**config.mk**
```make
export PLATFORM = ihp-sg13g2
export DESIGN_NAME = top_uart
export DESIGN_NICKNAME = d
export VERILOG_FILES = /design/src/rtl/top_uart.sv
export SDC_FILE = /design/constraint.sdc
export NUM_CORES = 1
export LEC_CHECK = 0
export ABC_AREA = 1
export BUFFER_PORTS_ARGS = -buffer_cell sg13g2_buf_2
export CORE_MARGIN = 20
export CORE_UTILIZATION = 35
export DETAILED_ROUTE_END_ITERATION = 6
export SLEW_MARGIN = 10
export SYNTH_ARGS = -nofsm -noshare
export SYNTH_HDL_FRONTEND = slang
export SYNTH_SLANG_ARGS = --single-unit
```
**constraint.sdc**
```tcl
create_clock -name clk -period 3.8 [get_ports clk]
set_input_delay 0.38 -clock clk [delete_from_list [all_inputs] [get_ports clk]]
set_output_delay 0.38 -clock clk [all_outputs]
set_load 0.03 [all_outputs]
```
**src/rtl/top_uart.sv**
```systemverilog
// top_uart: 32-bit word UART transceiver with internal serial loopback.
// A word is sent as four 8N1 frames (LSB byte first), looped back from the
// TX line into the RX path, and reassembled into a 32-bit word.
//
// Optional feature macro: UART_PARITY_EN adds an even-parity bit after data
// bit 7 (8E1 framing). RX drops the byte on a parity mismatch.
//
// Ports:
//   clk                in   system clock, rising edge
//   rst_n              in   asynchronous active-low reset
//   i_sys_data         in   [31:0] TX word, sampled on the accept cycle
//   sys_tx_data_valid  in   TX request, accepted when word_busy is low
//   o_sys_data         out  [31:0] last complete received word
//   sys_rx_data_valid  out  one-cycle pulse the cycle after o_sys_data loads
//   word_busy          out  high while a TX word is in flight
module top_uart #(
    parameter int unsigned CLKS_PER_BIT   = 27,
    parameter int unsigned BYTES_PER_WORD = 4
) (
    input  logic        clk,
    input  logic        rst_n,
    input  logic [31:0] i_sys_data,
    input  logic        sys_tx_data_valid,
    output logic [31:0] o_sys_data,
    output logic        sys_rx_data_valid,
    output logic        word_busy
);

    localparam int unsigned WORD_W   = 8 * BYTES_PER_WORD;
    localparam int unsigned CNT_W    = $clog2(CLKS_PER_BIT);
    localparam int unsigned BIDX_W   = $clog2(BYTES_PER_WORD);
    localparam int unsigned HALF_BIT = CLKS_PER_BIT / 2;

    localparam logic [CNT_W-1:0]  CNT_LAST  = CNT_W'(CLKS_PER_BIT - 1);
    localparam logic [CNT_W-1:0]  CNT_HALF  = CNT_W'(HALF_BIT - 1);
    localparam logic [BIDX_W-1:0] BYTE_LAST = BIDX_W'(BYTES_PER_WORD - 1);

    typedef enum logic [2:0] {
        TX_IDLE,
        TX_START,
        TX_DATA,
        TX_PARITY,
        TX_STOP
    } tx_state_e;

    typedef enum logic [2:0] {
        RX_IDLE,
        RX_START,
        RX_DATA,
        RX_PARITY,
        RX_STOP
    } rx_state_e;

    // ---------------- TX ----------------
    tx_state_e          tx_state_q, tx_state_d;
    logic [CNT_W-1:0]   tx_cnt_q, tx_cnt_d;
    logic [2:0]         tx_bit_q, tx_bit_d;
    logic [BIDX_W-1:0]  tx_byte_idx_q, tx_byte_idx_d;
    logic [WORD_W-1:0]  tx_word_q, tx_word_d;
    logic               tx_line_q, tx_line_d;
    logic               busy_q, busy_d;
    logic [7:0]         tx_cur_byte_c;
    logic               tx_bit_end_c;

    assign tx_cur_byte_c = tx_word_q[{tx_byte_idx_q, 3'b000} +: 8];
    assign tx_bit_end_c  = (tx_cnt_q == CNT_LAST);

    // TX state register
    always_ff @(posedge clk or negedge rst_n) begin
        if (!rst_n) begin
            tx_state_q    <= TX_IDLE;
            tx_cnt_q      <= '0;
            tx_bit_q      <= '0;
            tx_byte_idx_q <= '0;
            tx_word_q     <= '0;
            tx_line_q     <= 1'b1;
            busy_q        <= 1'b0;
        end else begin
            tx_state_q    <= tx_state_d;
            tx_cnt_q      <= tx_cnt_d;
            tx_bit_q      <= tx_bit_d;
            tx_byte_idx_q <= tx_byte_idx_d;
            tx_word_q     <= tx_word_d;
            tx_line_q     <= tx_line_d;
            busy_q        <= busy_d;
        end
    end

    // TX next state; the line register is loaded with the level of the bit
    // being entered so it changes on the same edge as the state.
    always_comb begin
        tx_state_d    = tx_state_q;
        tx_cnt_d      = tx_cnt_q;
        tx_bit_d      = tx_bit_q;
        tx_byte_idx_d = tx_byte_idx_q;
        tx_word_d     = tx_word_q;
        tx_line_d     = tx_line_q;
        busy_d        = busy_q;

        if (tx_state_q != TX_IDLE) begin
            tx_cnt_d = tx_bit_end_c ? '0 : tx_cnt_q + CNT_W'(1);
        end

        case (tx_state_q)
            TX_IDLE: begin
                tx_line_d = 1'b1;
                if (sys_tx_data_valid && !busy_q) begin
                    tx_word_d     = i_sys_data;
                    tx_byte_idx_d = '0;
                    tx_cnt_d      = '0;
                    tx_line_d     = 1'b0;
                    busy_d        = 1'b1;
                    tx_state_d    = TX_START;
                end
            end
            TX_START: begin
                if (tx_bit_end_c) begin
                    tx_bit_d   = '0;
                    tx_line_d  = tx_cur_byte_c[0];
                    tx_state_d = TX_DATA;
                end
            end
            TX_DATA: begin
                if (tx_bit_end_c) begin
                    if (tx_bit_q == 3'd7) begin
`ifdef UART_PARITY_EN
                        tx_line_d  = ^tx_cur_byte_c;
                        tx_state_d = TX_PARITY;
`else
                        tx_line_d  = 1'b1;
                        tx_state_d = TX_STOP;
`endif
                    end else begin
                        tx_bit_d  = tx_bit_q + 3'd1;
                        tx_line_d = tx_cur_byte_c[tx_bit_q + 3'd1];
                    end
                end
            end
`ifdef UART_PARITY_EN
            TX_PARITY: begin
                if (tx_bit_end_c) begin
                    tx_line_d  = 1'b1;
                    tx_state_d = TX_STOP;
                end
            end
`endif
            TX_STOP: begin
                if (tx_bit_end_c) begin
                    if (tx_byte_idx_q == BYTE_LAST) begin
                        busy_d     = 1'b0;
                        tx_state_d = TX_IDLE;
                    end else begin
                        // Next frame starts immediately, no idle gap
                        tx_byte_idx_d = tx_byte_idx_q + BIDX_W'(1);
                        tx_line_d     = 1'b0;
                        tx_state_d    = TX_START;
                    end
                end
            end
            default: begin
                tx_line_d  = 1'b1;
                busy_d     = 1'b0;
                tx_state_d = TX_IDLE;
            end
        endcase
    end

    // ---------------- RX ----------------
    rx_state_e          rx_state_q, rx_state_d;
    logic [CNT_W-1:0]   rx_cnt_q, rx_cnt_d;
    logic [2:0]         rx_bit_q, rx_bit_d;
    logic [7:0]         rx_byte_q, rx_byte_d;
    logic [BIDX_W-1:0]  rx_byte_cnt_q, rx_byte_cnt_d;
    logic [WORD_W-1:0]  rx_word_q, rx_word_d;
    logic [WORD_W-1:0]  rx_data_q, rx_data_d;
    logic               rx_load_q, rx_load_d;
    logic               rx_valid_q;
    logic               rx_sync1_q, rx_sync2_q;
    logic               rx_in_c;
    logic               rx_sample_c;
    logic               rx_frame_ok_c;

`ifdef UART_PARITY_EN
    logic               rx_par_ok_q, rx_par_ok_d;
    assign rx_frame_ok_c = rx_in_c && rx_par_ok_q;
`else
    assign rx_frame_ok_c = rx_in_c;
`endif

    assign rx_in_c = rx_sync2_q;
    // Start bit is checked half a bit in; every later sample is one full bit on
    assign rx_sample_c = (rx_state_q == RX_START) ? (rx_cnt_q == CNT_HALF)
                                                  : (rx_cnt_q == CNT_LAST);

    // Two-flop synchronizer on the looped-back line
    always_ff @(posedge clk or negedge rst_n) begin
        if (!rst_n) begin
            rx_sync1_q <= 1'b1;
            rx_sync2_q <= 1'b1;
        end else begin
            rx_sync1_q <= tx_line_q;
            rx_sync2_q <= rx_sync1_q;
        end
    end

    // RX state register
    always_ff @(posedge clk or negedge rst_n) begin
        if (!rst_n) begin
            rx_state_q    <= RX_IDLE;
            rx_cnt_q      <= '0;
            rx_bit_q      <= '0;
            rx_byte_q     <= '0;
            rx_byte_cnt_q <= '0;
            rx_word_q     <= '0;
            rx_data_q     <= '0;
            rx_load_q     <= 1'b0;
            rx_valid_q    <= 1'b0;
`ifdef UART_PARITY_EN
            rx_par_ok_q   <= 1'b0;
`endif
        end else begin
            rx_state_q    <= rx_state_d;
            rx_cnt_q      <= rx_cnt_d;
            rx_bit_q      <= rx_bit_d;
            rx_byte_q     <= rx_byte_d;
            rx_byte_cnt_q <= rx_byte_cnt_d;
            rx_word_q     <= rx_word_d;
            rx_data_q     <= rx_data_d;
            rx_load_q     <= rx_load_d;
            rx_valid_q    <= rx_load_q;
`ifdef UART_PARITY_EN
            rx_par_ok_q   <= rx_par_ok_d;
`endif
        end
    end

    // RX next state and word assembly
    always_comb begin
        rx_state_d    = rx_state_q;
        rx_cnt_d      = rx_cnt_q;
        rx_bit_d      = rx_bit_q;
        rx_byte_d     = rx_byte_q;
        rx_byte_cnt_d = rx_byte_cnt_q;
        rx_word_d     = rx_word_q;
        rx_data_d     = rx_data_q;
        rx_load_d     = 1'b0;
`ifdef UART_PARITY_EN
        rx_par_ok_d   = rx_par_ok_q;
`endif

        if (rx_state_q != RX_IDLE) begin
            rx_cnt_d = rx_sample_c ? '0 : rx_cnt_q + CNT_W'(1);
        end

        case (rx_state_q)
            RX_IDLE: begin
                rx_cnt_d = '0;
                if (!rx_in_c) begin
                    rx_state_d = RX_START;
                end
            end
            RX_START: begin
                if (rx_sample_c) begin
                    rx_bit_d   = '0;
                    // A start bit that is gone by mid-bit was a glitch
                    rx_state_d = rx_in_c ? RX_IDLE : RX_DATA;
                end
            end
            RX_DATA: begin
                if (rx_sample_c) begin
                    rx_byte_d = {rx_in_c, rx_byte_q[7:1]};
                    if (rx_bit_q == 3'd7) begin
`ifdef UART_PARITY_EN
                        rx_state_d = RX_PARITY;
`else
                        rx_state_d = RX_STOP;
`endif
                    end else begin
                        rx_bit_d = rx_bit_q + 3'd1;
                    end
                end
            end
`ifdef UART_PARITY_EN
            RX_PARITY: begin
                if (rx_sample_c) begin
                    rx_par_ok_d = (rx_in_c == ^rx_byte_q);
                    rx_state_d  = RX_STOP;
                end
            end
`endif
            RX_STOP: begin
                // Return to idle at mid stop bit so the next start edge is seen
                if (rx_sample_c) begin
                    rx_state_d = RX_IDLE;
                    if (rx_frame_ok_c) begin
                        rx_word_d[{rx_byte_cnt_q, 3'b000} +: 8] = rx_byte_q;
                        if (rx_byte_cnt_q == BYTE_LAST) begin
                            rx_data_d     = rx_word_d;
                            rx_load_d     = 1'b1;
                            rx_byte_cnt_d = '0;
                        end else begin
                            rx_byte_cnt_d = rx_byte_cnt_q + BIDX_W'(1);
                        end
                    end else begin
                        rx_byte_cnt_d = '0;
                    end
                end
            end
            default: begin
                rx_state_d = RX_IDLE;
            end
        endcase
    end

    assign o_sys_data        = rx_data_q;
    assign sys_rx_data_valid = rx_valid_q;
    assign word_busy         = busy_q;

endmodule

```
Word level (Yosys, flattened, before mapping)
Index checks and enable logic that the tools add are counted.
{ "word_totals": {"out_inout_bits": 34, "register_bits": 136, "wordCells": 133} }
{ "classes": {"bitwise": 1, "n_shift": 3, "muxes": 53, "reduce_logical": 23, "n_lt_le_gt_ge": 1, "n_addsub": 7, "eq_ne": 27} }
{ "ops": {"columns": ["operator", "count"], "rows": [
  ["$mux W3", 15],
  ["$mux W5", 7],
  ["$bwmux W32", 1],
  ["$shift A8 B7 Y32 const A", 1],
  ["$shiftx A32 B6 Y8", 1],
  ["$shiftx A8 B7 Y32", 1],
  ["$ne A2 B2 Y1 const B", 14],
  ["$pmux W3 S4", 2],
  ["$reduce_and A4 Y1", 6],
  ["$mux W1", 16],
  ["$eq A3 B3 Y1 const B", 4],
  ["$mux W2", 6],
  ["$pmux W3 S2", 2],
  ["$add A5 B1 Y5 const B", 2],
  ["$eq A5 B5 Y1 const B", 2],
  ["$reduce_and A5 Y1", 2],
  ["$reduce_bool A2 Y1", 4],
  ["$neg A5 Y7", 1],
  ["$add A3 B1 Y3 const B", 2],
  ["$eq A3 B1 Y1 const B", 2],
  ["$eq A3 B2 Y1 const B", 2],
  ["$logic_not A3 Y1", 2],
  ["$reduce_and A2 Y1", 3],
  ["$reduce_bool A3 Y1", 2],
  ["13 further kinds", 15]
]} }

Longest topological paths before layout
Gate-level depths: netlist of the first run.
{ "logic_depth": {"ltp_word": 6, "mapped_depth": 13, "ltp_nobuf": 12} }

Worst setup path before layout of the first run
Ideal clock, no wire load.
{ "synth_timing": {"path_type": "register to register", "start": "register rx_state_q[2]", "end": "register rx_data_q[27], in the netlist o_sys_data[27]", "path_buffers": 4, "path_slack_ns": 2.595, "path_stages_with_launch": 13, "required_time_ns": 3.677, "period_less_slack_ns": 1.205, "setup_time_ns": 0.123, "arrival_ns": 1.082, "path_cell_list": "dfrbpq_1 inv_1 nand3_1 a21oi_2 nand2_2 nor3_2 buf_8 nand2b_2 buf_4 buf_16 buf_8 nand2_1 o21ai_1"} }
{ "synth_via": {"elab_chain_cells": 3, "word_cells_on_any_way": 4, "cone_classes": "eq/ne (2); mux (1); reduce/logical (1)"} }
{ "synth_lines": {"columns": ["element", "line", "rtl"], "rows": [
  ["start: declaration", "169", "rx_state_e rx_state_q, rx_state_d;"],
  ["start signal: assignment", "222", "rx_state_q <= rx_state_d;"],
  ["$eq A3 B1 Y1", "192", "assign rx_sample_c = (rx_state_q == RX_START) ? (rx_cnt_q == CNT_HALF)"],
  ["$mux W1", "192", null],
  ["$reduce_and A4 Y1 (no source line) (*)", null, null],
  ["end signal: assignment", "228", "rx_data_q <= rx_data_d;"],
  ["end: declaration", "175", "logic [WORD_W-1:0] rx_data_q, rx_data_d;"]
]} }
Every way passes the cells marked *; elsewhere a longest branch is shown, timed or not.
A chain may end at the register's enable or synchronous reset.

Final worst setup path of the first run
{ "layout_timing": {"start": "register rx_state_q[2]", "end": "register rx_word_q[23]"} }
{ "layout_via": {"elab_chain_cells": 3, "word_cells_on_any_way": 4, "cone_classes": "eq/ne (2); mux (1); reduce/logical (1)"} }
{ "layout_lines": {"columns": ["element", "line", "rtl"], "rows": [
  ["$eq A3 B1 Y1", "192", null],
  ["$mux W1", "192", null],
  ["$reduce_and A3 Y1 (no source line) (*)", null, null],
  ["end signal: assignment", "227", "rx_word_q <= rx_word_d;"],
  ["end: declaration", "174", "logic [WORD_W-1:0] rx_word_q, rx_word_d;"]
]} }
Marked as above.

==> metrics, run 1 <==
max_slew headroom 0.8952; Worst EP arrival 2230 ps; vias in the first global route 4476; Synth area leaders dfrbpq_1 (59%), mux2_1 (11%), nand2_1 (6.9%); most instantiated library cell after synthesis dfrbpq_1; CP Launch Type flip-flop; die width 214.5 um; area leader, netlist dfrbpq_1; Netlist cell types 27; final std cell area, no fill 0.01275 mm^2; Max Fanout on Critical Path 8; MaxCap Viol Count 0; global-route wire length before repair 28090 um; Setup crit end kind flip-flop; num ports 69; mapped cell area 0.01065 mm^2; Clock Tree Buf Depth 3; clk root buf buf_8; # Post-CTS Setup Buffers 0; router iterations before antenna repair 4; hold crit path type flip-flop to flip-flop; CTS Sinks 128; Detailed Place HPWL 13170 um; Layout area overhead 19.69%; Max Slew Vio Count 0; global-route usage over all layers 0.05319; initial core utilization 0.3595; Post-CTS Resized 0; Mean Syn Cell Area 18.37 um^2; max-fanout violation count 1; routed vias 4184; Crit path required time 4050 ps; Core ar. 0.02964 mm^2; setup_tns 0 ps; final hold slack 190.8 ps; synth cell count leaders dfrbpq_1 (128), nand2_1 (102), o21ai_1 (71); CTS tree done; fin crit period 1983 ps; placed cell area 0.01125 mm^2; fillers 1728; final core utilization 0.4302; PortBufs 68; worst skew pair latency 370 ps; final setup margin 1817 ps; Ant. Diodes 0; worst slew pin tran 262.7 ps; Fin. Hold Viols 0; fraction of layout cells with a size suffix above 1 0.1699; row count 45; Die Area 0.04600 mm^2; largest net degree at the start of global routing 17; Die H 214.5 um; wire length per cell 24.62 um; grt total ovfl 0; Ys Warns 1; DRT iter0 DRCs 166; Clock Skew 15.21 ps; Clock Pin Slew Worst Setup and Hold Paths 20 ps; post-synthesis sequential area ratio 0.5886; # DRC 0; Yosys top cell area share 0.5886; ys flop type dfrbpq_1; Hold-fix buffers, CTS 0; post-synth net total 615; Routed Antenna Nets 0; CTS buffer count 49; Static Leak 1150 nW; vias per cell 5.827; Power Dens Cells 363.0 mW/mm^2; crit share post-route 0.5218; dpl ws 1863 ps; RSZ-0062 raised after global routing no; H-tree Lvls 5; total wire length 17680 um; critical path type flip-flop to flip-flop; RD Place Congestion 0.5236; synthesized flop and latch total 128; post-synthesis instance total 580; Tapcell Cnt 0; Layout Nets 755; outcome finished with violations; maximum VDD drop 5995 uV; final setup fails 0; failing checks fanout limit; Max Fclk 504.3 MHz; initial antenna violation count 0
==> metrics by stage <==
step	instances	total power, W
floorplan	580	0.002739
global placement	669	0.002899
detailed placement	669	0.002906
CTS	718	0.004646
global route	718	0.004825
finish	718	0.004629
==> critical path, stage by stage, from the launching register on <==
cell and delay (ps):
dfrbpq_1 190, inv_1 60, nand3_1 200, a21oi_2 120, nand2_2 100, nor3_2 110, buf_1 210, buf_1 210
buf_1 220, buf_1 240, mux2_1 210
==> metal layers <==
layer / wire, um / global-route usage / vias to the layer above
Metal1: - / - / 2288
Metal2: 9533 / 0.1293 / 1856
Metal3: 7975 / 0.08784 / 40
Metal4: 168 / 0 / 0
Metal5: 0 / 0 / -
==> path summary, 6_finish.rpt <==
kind	startpoint	slack (ps)	cells past startpoint	to
min reg2reg	rx_load_q	190	0	sys_rx_data_valid
max in group asynchronous	rst_n	2580	5	rx_word_q[14]
min	rx_load_q	190	0	sys_rx_data_valid
max reg2reg	rx_state_q[2]	1820	10	rx_word_q[23]
max	rx_state_q[2]	1820	10	rx_word_q[23]
min in group asynchronous	rst_n	230	1	tx_word_q[16]
==> sequential cells by signal, summed over array words and instances (netlist names) <==
name and cells:
tx_bit_q 3, tx_state_q 3, rx_state_q 3, rx_word_q 24, rx_load_q 1, sys_rx_data_valid 1
rx_frame_ok_c 1, tx_word_q 32, o_sys_data 32, rx_byte_q 8, tx_byte_idx_q 2, rx_bit_q 3
rx_byte_cnt_q 2, tx_line_q 1, tx_cnt_q 5, rx_cnt_q 5, word_busy 1, rx_sync1_q 1
==> logic make-up (layout without fill, tap and decap cells) <==
group,after synthesis,count (layout),synth area share
AO/OA/AOI/OAI,101,101,0.08769
XOR/XNOR,1,1,0.001362
buffers and inverters,86,224,0.06471
flip-flops,128,128,0.5886
multiplexers,64,64,0.1090
AND/OR/NAND/NOR,200,200,0.1487
==> layout by cell type (no fill, tap or decap) <==
master	netlist	routed
a21o_1	2	2
a21oi_1	24	24
a21oi_2	1	1
a22oi_1	3	3
and3_1	1	1
buf_1	10	45
buf_16	2	16
buf_2	6	68
buf_8	5	33
dfrbpq_1	128	128
inv_1	61	61
inv_2	1	1
mux2_1	64	64
nand2_1	102	102
nand2_2	1	1
nand2b_1	8	8
nand2b_2	1	1
nand3_1	20	20
nand3b_1	2	2
nand4_1	1	1
nor2_1	40	40
nor2b_1	14	14
nor3_1	9	9
nor3_2	1	1
o21ai_1	71	71
xor2_1	1	1
==> area by class of cell <==
class,count,area [um^2],area share
timing repair buffer,113,943.5,0.07399
inverter,62,339.3,0.02661
multi-input combinational,366,3694,0.2897
sequential,128,6271,0.4917
clock buffer,49,1504,0.1180
==> power breakdown <==
part	internal (W)	total [W]	switching (W)
combinational	0.000276	0.000611	0.000335
sequential	0.00219	0.00228	0.0000935
clock	0.00124	0.00174	0.000491
total	0.00371	0.00463	0.000919
(Power assumes the default switching activity.)
==> run 2: changes to the inputs <==
--- a/config.mk
+++ b/config.mk
@@ -5,7 +5,7 @@
 export SDC_FILE = /design/constraint.sdc
 export NUM_CORES = 1
 export LEC_CHECK = 0
-export ABC_AREA = 1
+export ABC_AREA = 0
 export BUFFER_PORTS_ARGS = -buffer_cell sg13g2_buf_2
 export CORE_MARGIN = 20
 export CORE_UTILIZATION = 35
==> constraint.sdc (replaced) <==
create_clock -name clk -period 2 [get_ports clk]
set_input_delay 0.2 -clock clk [delete_from_list [all_inputs] [get_ports clk]]
set_output_delay 0.2 -clock clk [all_outputs]
set_load 0.03 [all_outputs]
==> run 2 against run 1 <==
The flow still finishes with violations (fanout limit); register-to-register slack worse by 1500 ps; critical path type unchanged; largest power group unchanged; first-iteration DRC count is 28% lower; clock-buffer cell count stayed put.
==> metrics, run 2 <==
outcome finished with violations; failing checks fanout limit; Max Fclk 603.3 MHz; Tapcell Cnt 0; crit share post-route 0.8288; post-synthesis instance total 443; Worst EP arrival 1900 ps; max_slew headroom 0.7947; vias in the first global route 3886; # DRC 0; die width 211.9 um; synth cell count leaders dfrbpq_1 (128), mux2_1 (98), nor2_1 (28); Layout Nets 599; clk root buf buf_8; H-tree Lvls 5; Core ar. 0.02850 mm^2; Ant. Diodes 0; RD Place Congestion 0.5355; CP max stage delay 430 ps; Routed Antenna Nets 0; global-route usage over all layers 0.04968; Netlist cell types 32; critical path type flip-flop to flip-flop; fin crit period 1658 ps; Static Leak 1110 nW; fraction of layout cells with a size suffix above 1 0.2331; CTS buffer count 49; # Post-CTS Setup Buffers 0; CTS Sinks 128; Fin. Hold Viols 0; total wire length 16400 um; grt total ovfl 0; Clock Tree Buf Depth 3; Crit path required time 2250 ps; most instantiated library cell after synthesis dfrbpq_1; global-route wire length before repair 25780 um; CP Launch Type flip-flop; PortBufs 68; CP max stage cell nor4_2; commonest non-fill, non-tap cells in the layout dfrbpq_1 (128), mux2_1 (98), buf_2 (75); max-fanout violation count 1; Hold-fix buffers, CTS 0; mapped cell area 0.01034 mm^2; CTS tree done; initial core utilization 0.3627; dpl ws 342.1 ps; Max Slew Vio Count 0; Max Fanout on Critical Path 8; routed vias 3634; wire length per cell 29.19 um; Clock Skew 11.05 ps; Mean Syn Cell Area 23.33 um^2; num ports 69; post-synthesis sequential area ratio 0.6066; initial antenna violation count 0; worst skew pair latency 370 ps; Die H 211.9 um; critical path cell sequence nand3b_1 > nor3_2 > nand2_2 > nor4_2 > buf_4 > mux2_1; commonest non-fill, non-tap cell in the layout dfrbpq_1; vias per cell 6.466; Yosys top cell area share 0.6066; post-synth net total 478; synthesized flop and latch total 128; worst slew pin tran 514.7 ps; Clock Pin Slew Worst Setup and Hold Paths 20 ps; MaxCap Viol Count 0; Ys Warns 1; final setup fails 0; ys flop type dfrbpq_1; PnR Total Power 0.006786 W; Post-CTS Resized 0; final std cell area, no fill 0.01235 mm^2; setup_tns 0 ps; final setup margin 342.4 ps; area leader, netlist dfrbpq_1; row count 44; Layout area overhead 19.43%; non-filler cells, final 562; Synth area leaders dfrbpq_1 (61%), mux2_1 (17%), mux4_1 (2.9%); DRT iter0 DRCs 120; Power Dens Cells 549.7 mW/mm^2; fillers 1605; DP Cell Count 513; largest net degree at the start of global routing 17; Detailed Place HPWL 12100 um; placed cell area 0.01084 mm^2; hold crit path type input port to flip-flop; router iterations before antenna repair 4; maximum VDD drop 5474 uV; RSZ-0062 raised after global routing no; Die Area 0.04488 mm^2; Setup crit end kind flip-flop
-- run 2: final timing paths --
kind                                 from                end  slack (ps)  cells after the start
min in group asynchronous           rst_n        rx_cnt_q[0]          70                      1
setup reg to reg              rx_cnt_q[1]      o_sys_data[6]         340                      6
setup / recovery              rx_cnt_q[1]      o_sys_data[6]         340                      6
max in group asynchronous           rst_n      tx_word_q[14]        1250                      4
hold reg to reg                 rx_load_q  sys_rx_data_valid         190                      0
hold / removal             i_sys_data[26]      tx_word_q[26]          30                      2
-- run 2: cell type report --
cell class,count,area [um^2],share of cell area
multi-input cells,263,3542,0.2869
flip-flops and latches,128,6271,0.5079
repair buffers,109,958.0,0.07760
clock buffers,49,1504,0.1218
inverters,13,70.76,0.005732
-- run 2: worst max-delay path: cells and delay by family, from the launching register on --
kind,cells,cell delay [ps]
muxes,1,170
DFF,1,230
buffers and inverters,1,270
and+or+nand+nor,4,870
-- run 2: stage by stage --
stage               hold slack, ps  utilization
detailed placement           186.1       0.3804
floorplan                    183.6            -
finish                       27.66       0.4332
global placement             186.7       0.3804
global route                 8.385       0.4332
CTS                          12.96       0.4332
-- run 2: cells by family (layout without fill, tap and decap cells) --
kind of cell,count (synthesis),count (layout),synth area share
AOI/OAI and AO/OA,52,52,0.04965
and+or+nand+nor,101,101,0.08584
DFF,128,128,0.6066
buffers and inverters,52,171,0.05073
muxes,106,106,0.2015
xor gates and xnor gates,4,4,0.005617
-- run 2: per-layer routing --
layer   vias up  global-route usage  routed length, um
Metal4        0           0.0005921                282
Metal1     1904                   -                  -
Metal5        -                   0                  0
Metal3       68             0.08459               7924
Metal2     1662              0.1169               8194
-- run 2: report_power, final --
group          switching (W)  internal [W]
combinational      0.0000394     0.0000236
sequential                 0       0.00344
clock               0.000915       0.00236
total               0.000954       0.00583
